[src/rtl/fifo_uart_tx.sv]
`timescale 1ns/1ps
// fifo_uart_tx: pulls bytes from a FIFO with registered read data and
// serialises them as 8N1 frames, LSB first, at CLKS_PER_BIT clocks per bit.
// Optional macro FIFO_UART_TX_PARITY_EN adds an even-parity bit before STOP.
module fifo_uart_tx #(
    parameter int unsigned CLKS_PER_BIT = 16
) (
    input  logic       clk,
    input  logic       rst,
    input  logic       en,
    input  logic       empty,
    output logic       re,
    input  logic [7:0] in,
    output logic       txd,
    output logic       busy
);

    localparam int unsigned CW = (CLKS_PER_BIT > 1) ? $clog2(CLKS_PER_BIT) : 1;
    localparam logic [CW-1:0] BAUD_MAX = CW'(CLKS_PER_BIT - 1);

    localparam logic [2:0] IDLE   = 3'd0;
    localparam logic [2:0] FETCH  = 3'd1;
    localparam logic [2:0] START  = 3'd2;
    localparam logic [2:0] DATA   = 3'd3;
`ifdef FIFO_UART_TX_PARITY_EN
    localparam logic [2:0] PARITY = 3'd4;
`endif
    localparam logic [2:0] STOP   = 3'd5;

    logic [2:0]    state;
    logic [CW-1:0] baud;
    logic [2:0]    bitcnt;
    logic [7:0]    sh;
    logic          baud_done;

    assign baud_done = (baud == BAUD_MAX);

    // Read strobe and busy flag; re is gated by rst so it stays low during reset.
    always_comb begin
        re   = rst && (state == IDLE) && en && !empty;
        busy = (state != IDLE);
    end

    // Frame sequencer; txd is loaded with the level of the state being entered
    // so the line is registered. The shift register rotates rather than
    // shifts, so after 8 bits it holds the original byte for the parity XOR.
    always_ff @(posedge clk or negedge rst) begin
        if (!rst) begin
            state  <= IDLE;
            baud   <= '0;
            bitcnt <= '0;
            sh     <= '0;
            txd    <= 1'b1;
        end else begin
            case (state)
                IDLE: begin
                    txd <= 1'b1;
                    if (re) begin
                        state <= FETCH;
                        baud  <= '0;
                    end
                end
                FETCH: begin
                    sh    <= in;
                    txd   <= 1'b0;
                    state <= START;
                    baud  <= '0;
                end
                START: begin
                    if (baud_done) begin
                        state <= DATA;
                        baud  <= '0;
                        txd   <= sh[0];
                    end else begin
                        baud <= baud + 1'b1;
                    end
                end
                DATA: begin
                    if (baud_done) begin
                        baud   <= '0;
                        sh     <= {sh[0], sh[7:1]};
                        bitcnt <= bitcnt + 3'd1;
                        if (bitcnt == 3'd7) begin
`ifdef FIFO_UART_TX_PARITY_EN
                            state <= PARITY;
                            txd   <= ^sh;
`else
                            state <= STOP;
                            txd   <= 1'b1;
`endif
                        end else begin
                            txd <= sh[1];
                        end
                    end else begin
                        baud <= baud + 1'b1;
                    end
                end
`ifdef FIFO_UART_TX_PARITY_EN
                PARITY: begin
                    if (baud_done) begin
                        state <= STOP;
                        baud  <= '0;
                        txd   <= 1'b1;
                    end else begin
                        baud <= baud + 1'b1;
                    end
                end
`endif
                STOP: begin
                    if (baud_done) begin
                        state <= IDLE;
                        baud  <= '0;
                        txd   <= 1'b1;
                    end else begin
                        baud <= baud + 1'b1;
                    end
                end
                default: begin
                    state <= IDLE;
                    baud  <= '0;
                    txd   <= 1'b1;
                end
            endcase
        end
    end

endmodule
[config.mk]
export PLATFORM = ihp-sg13g2
export DESIGN_NAME = fifo_uart_tx
export DESIGN_NICKNAME = d
export VERILOG_FILES = /design/src/rtl/fifo_uart_tx.sv
export SDC_FILE = /design/constraint.sdc
export NUM_CORES = 1
export LEC_CHECK = 0
export ABC_CLOCK_PERIOD_IN_PS = 1000
export BUFFER_PORTS_ARGS = -buffer_cell sg13g2_buf_2
export CAP_MARGIN = 20
export CORE_AREA = 24 24 87 90
export CTS_CLUSTER_DIAMETER = 80
export DETAILED_ROUTE_END_ITERATION = 10
export DIE_AREA = 0 0 111 114
export PLACE_DENSITY_LB_ADDON = 0.25
export SYNTH_ARGS = -nofsm -noshare
export SYNTH_HDL_FRONTEND = slang
export SYNTH_SLANG_ARGS = --single-unit
[constraint.sdc]
create_clock -name clk -period 1 [get_ports clk]
set_input_delay 0.15 -clock clk [delete_from_list [all_inputs] [get_ports clk]]
set_output_delay 0.15 -clock clk [all_outputs]
set_load 0.03 [all_outputs]
# After elaboration in Yosys (flattened, before gate mapping)
# Cells that the tools add are included.
[totals]
register_bits = 19
latchBits = 0
ramBits = 0
mem_bits_ro = 0
input_bits = 12
out_inout_bits = 3
elab_cells = 46
memories = 0
[op_classes]
n_addsub = 2
multipliers = 0
div_mod_pow = 0
magnitude_cmp = 0
eq_ne = 11
shifts = 0
mux = 16
n_bitwise = 0
n_reduce_logical = 12
[op_table]
columns = ["cell", "count"]
rows = [
  ["8-bit one-hot mux with 2 select lines", 1],
  ["3-bit 2-to-1 mux", 5],
  ["3-bit one-hot mux with 5 select lines", 1],
  ["2-bit inequality test, second input constant", 5],
  ["4-bit 2-to-1 mux", 2],
  ["8-bit 2-to-1 mux", 1],
  ["4-bit one-hot mux with 2 select lines", 1],
  ["3-bit by 2-bit == test with 1-bit output, second input constant", 2],
  ["3-bit == test, second input constant", 2],
  ["5-bit AND reduction", 1],
  ["4-bit by 1-bit adder with 4-bit output, second input constant", 1],
  ["4-bit == test, second input constant", 1],
  ["1-bit 2-to-1 mux", 4],
  ["1-bit one-hot mux with 4 select lines", 1],
  ["2-bit AND reduction", 2],
  ["3-bit by 1-bit adder with 3-bit output, second input constant", 1],
  ["3-bit by 1-bit == test with 1-bit output, second input constant", 1],
  ["1-bit logical AND", 3],
  ["3-bit zero test", 1],
  ["3-bit AND reduction", 1],
  ["3-bit nonzero test", 1],
  ["3-bit OR reduction", 1],
  ["2-bit nonzero test", 1],
  ["1-bit zero test", 1],
]

# Logic depth before layout (Yosys ltp)
[depth]
word_depth = 6
mapped_depth = 5

# Least setup slack after synthesis
# No wires, ideal clock.
[synth_path]
kind = "reg-to-reg"
start = "register state[1]"
end = "register state[0]"
arrival_ns = 0.872
required_ns = 0.879
path_slack_ns = 0.007
stages_incl_launch_ff = 5
path_buffers = 1
synth_period_minus_slack_ns = 0.993
path_cell_list = "dfrbpq_1 > buf_8 > or2_1 > nor3_1 > nand3b_1"
[synth_via]
elab_chain_cells = 6
word_cells_on_any_way = 15
[synth_rtl]
columns = ["element", "line_no", "text"]
rows = [
  ["start, declared", "30", "logic [2:0] state;"],
  ["start signal, assigned", "49", "state <= IDLE;"],
  ["start signal, assigned", "59", "state <= FETCH;"],
  ["start signal, assigned", "66", "state <= START;"],
  ["3-bit zero test", "40", "re = rst && (state == IDLE) && en && !empty;"],
  ["1-bit logical AND (3 in series)", "40", ""],
  ["via re", "12", "output logic re,"],
  ["2-bit inequality test (no source line)", "-", ""],
  ["5-bit AND reduction (no source line)", "-", ""],
]
# The timed path passes the listed nets, and every way through them passes these cells.
# A chain may end at the register's enable or synchronous reset.

# Worst setup path in the final report
[layout_path]
start = "register state[2]"
end = "output re"
[layout_via]
elab_chain_cells = 4
[layout_rtl]
columns = ["element", "line_no"]
rows = [
  ["3-bit zero test", "40"],
  ["1-bit logical AND (3 in series)", "40"],
  ["end, declared", "12"],
]
# Every way passes these cells.

==> out/qor.yml <==
clock_network:
  clkSlewWorstSetupHoldPaths_ps: 60
  htreeDepth: 2
  root_buffer: "buf_2"
  clockBufferDepth: 2
  cts_tree: "done"
  clock_sinks: 19
  numCtsBuffers: 5
  insertion_delay_ps: 200
power_and_ir_drop:
  p_clk_frac: 0.205
  p_seq_frac: 0.757
  ir_drop_uv: 5938
  p_sw_mw: 0.2056
  power_mw: 1.343
  p_leak_nw: 112.0
  power_density_nw_per_um2: 614.2
  p_comb_frac: 0.038
  intPower_mw: 1.137
  switching_share: 0.1531
run:
  max_cap_viol_count: 0
finish:
  fin_cells: 150
  areaGrowthSynthToFinish_pct: 15.64
  nNetsFinal: 163
  fillCellCount: 212
  drive_gt1_frac: 0.1800
  final_util: 0.5749
  antenna_cells: 0
synth:
  ys_seq_elements: 19
  synthFlopType: "dfrbpq_1"
  synth_cell_type_count: 23
  synth.yosys.warnings: 1
  ys_seq_area_frac: 0.4923
  syn_nets: 125
  yosysTopAreaCellShare: 0.4923
  syn_area_um2: 1891
  synth_top_area_cell: "dfrbpq_1"
  synth_area_per_cell_um2: 16.73
  synthTopCellsByArea: "dfrbpq_1 (49%), a221oi_1 (7.7%), nor3_1 (5.8%), a21oi_1 (4.3%), inv_1 (3.7%)"
  synth_cells: 113
die:
  die_w_um: 111
  taps: 0
  die-area_um2: 12650
  core_area_um2: 3803
  initial_core_util: 0.4971
  rows: 16
  io-pin-count: 15
  die_height_um: 114
routing:
  postRouteAntennaNets: 0
  wl_um: 3612
  wire_per_inst_um: 24.08
  drt-initial-drc-count: 64
  via_per_inst: 6.527
  first_pass_iters: 4
  vias: 979
  drc: 0
grt:
  use_metal4: 0
  grt_overflow: 0
  grt_use_total: 0.04265
  grtUsagemetal3: 0.06962
  top_usage_layer: "Metal2"
  grt_pass1_vias: 954
  grt_first_pass_wirelength_um: 5911
  metal2_usage: 0.1057
  antenna_found_initial: 0
  grt_max_degree: 9
setup_path:
  worst-endpoint-arrival_ps: 810
  end_kind: "output port"
  cp.required_ps: 850
  cpPeakStageDelay_ps: 230
  path_class: "register to output port"
  crit_path_start_kind: "register"
  crit_path_top_delay_cell: "dfrbpq_2"
  cp_max_fo: 8
  crit_chain: "buf_1 -> nor3_2 -> buf_8"
place:
  dp_hpwl_um: 2679
  dp.cells: 141
  portBuffers: 14
  place.gp.congestion: 0.4812
min_path:
  min_path_type: "input port to register"
timing:
  relSlewSlack: 0.9186
  fin_crit_ps: 957.9
  period_share: 0.9579
  slew_viol_final: 0
  fin_skew_ps: 5.656
  hold_viol: 0
  tightest_slew_ps: 204.1
  fanout_violations: 0
  fmax_mhz: 1044
  rsz0062_at_grt: "yes"
  setup_violations: 0
  holdWs_ps: 124.4
outcome:
  status: "complete, no violations"
-- timing repair --
item,CTS,global route
gates resized for setup,4,6
setup buffers,0,3
pin swaps,0,3
hold buffers,0,0
endpoints found under the setup margin,2,8
-- state kept, by name, summed over array words and instances (netlist names) --
signal and count:
txd 1, state 3, baud 4, bitcnt 3
sh 8
-- synthesized netlist by cell type (3+ instances only) --
| cell type | n |
|---|---|
| dfrbpq_1 | 19 |
| inv_1 | 13 |
| nor3_1 | 12 |
| a221oi_1 | 10 |
| a21oi_1 | 9 |
| nand3_1 | 7 |
| nand2b_1 | 6 |
| nand3b_1 | 5 |
| o21ai_1 | 5 |
| buf_2 | 4 |
| and2_1 | 3 |
| and3_1 | 3 |
| xor2_1 | 3 |
-- critical path: cells and delay by family (launching register included) --
family                 cells  cell delay [ps]
DFF                        1              230
buffers and inverters      2              230
and+or+nand+nor            1              150
-- final timing paths --
kind | start | end | slack, ps | cells past startpoint
hold reg to reg | bitcnt[1] | bitcnt[1] | 300 | 1
min in group asynchronous | rst | baud[0] | 320 | 2
setup reg to reg | state[2] | sh[5] | 70 | 4
max in group asynchronous | rst | bitcnt[2] | 380 | 3
hold / removal | in[4] | sh[4] | 120 | 3
setup / recovery | state[2] | re | 40 | 3
-- metrics by stage --
| stage | setup slack, ps | instance area, um^2 | TNS, ps |
|---|---|---|---|
| CTS | 14.66 | 2141 | 0 |
| global placement | 77.62 | 2072 | 0 |
| detailed placement | 30.28 | 2072 | 0 |
| floorplan | 6.786 | 1891 | 0 |
| finish | 42.15 | 2186 | 0 |
| global route | -13.53 | 2186 | -27.79 |
-- cell type report --
type | instances | area, um^2 | share of cell area
repair buffers | 38 | 319.3 | 0.1461
inverters | 13 | 70.76 | 0.03237
multi-input cells | 74 | 809.2 | 0.3701
clock inverters | 1 | 5.443 | 0.002490
clock buffers | 5 | 45.36 | 0.02075
flip-flops and latches | 19 | 936.2 | 0.4282
-- layer usage --
layer   part of all wire  wire length [um]
Metal2              0.49              1766
Metal5                 0                 0
Metal4             0.047               169
Metal3              0.46              1676
-- cell usage in the layout, fill, tap and decap left out --
cell      instances
and2_1            3
nand4_1           1
nor3_1           10
and3_1            3
dfrbpq_1         16
inv_1            14
dfrbpq_2          3
nand2b_1          6
nor3_2            2
a21oi_1           9
or2_1             1
a22oi_1           1
buf_8             1
buf_2            20
buf_1            22
nand3_1           7
and4_1            1
o21ai_1           5
xor2_1            3
a221oi_1         10
a21o_1            1
nand2_1           2
nand3b_1          5
nor2b_2           1
nor2b_1           1
xnor2_1           2
-- power by group through the flow --
| stage | clock (mW) | combinational, mW | sequential [mW] |
|---|---|---|---|
| floorplan | 0 | 0.0190 | 1.03 |
| global placement | 0 | 0.0498 | 1.03 |
| detailed placement | 0 | 0.0517 | 1.03 |
| CTS | 0.281 | 0.0522 | 1.02 |
| global route | 0.306 | 0.0574 | 1.02 |
| finish | 0.275 | 0.0513 | 1.02 |
-- cells by family (layout without fill, tap and decap cells) --
group           count (synthesis)  after routing  share of synthesized area
buf+inv                        20             57                    0.08925
flops                          19             19                     0.4923
compound gates                 26             26                     0.1564
xor+xnor                        5              5                    0.03839
simple gates                   43             43                     0.2236
(Power assumes the default switching activity.)
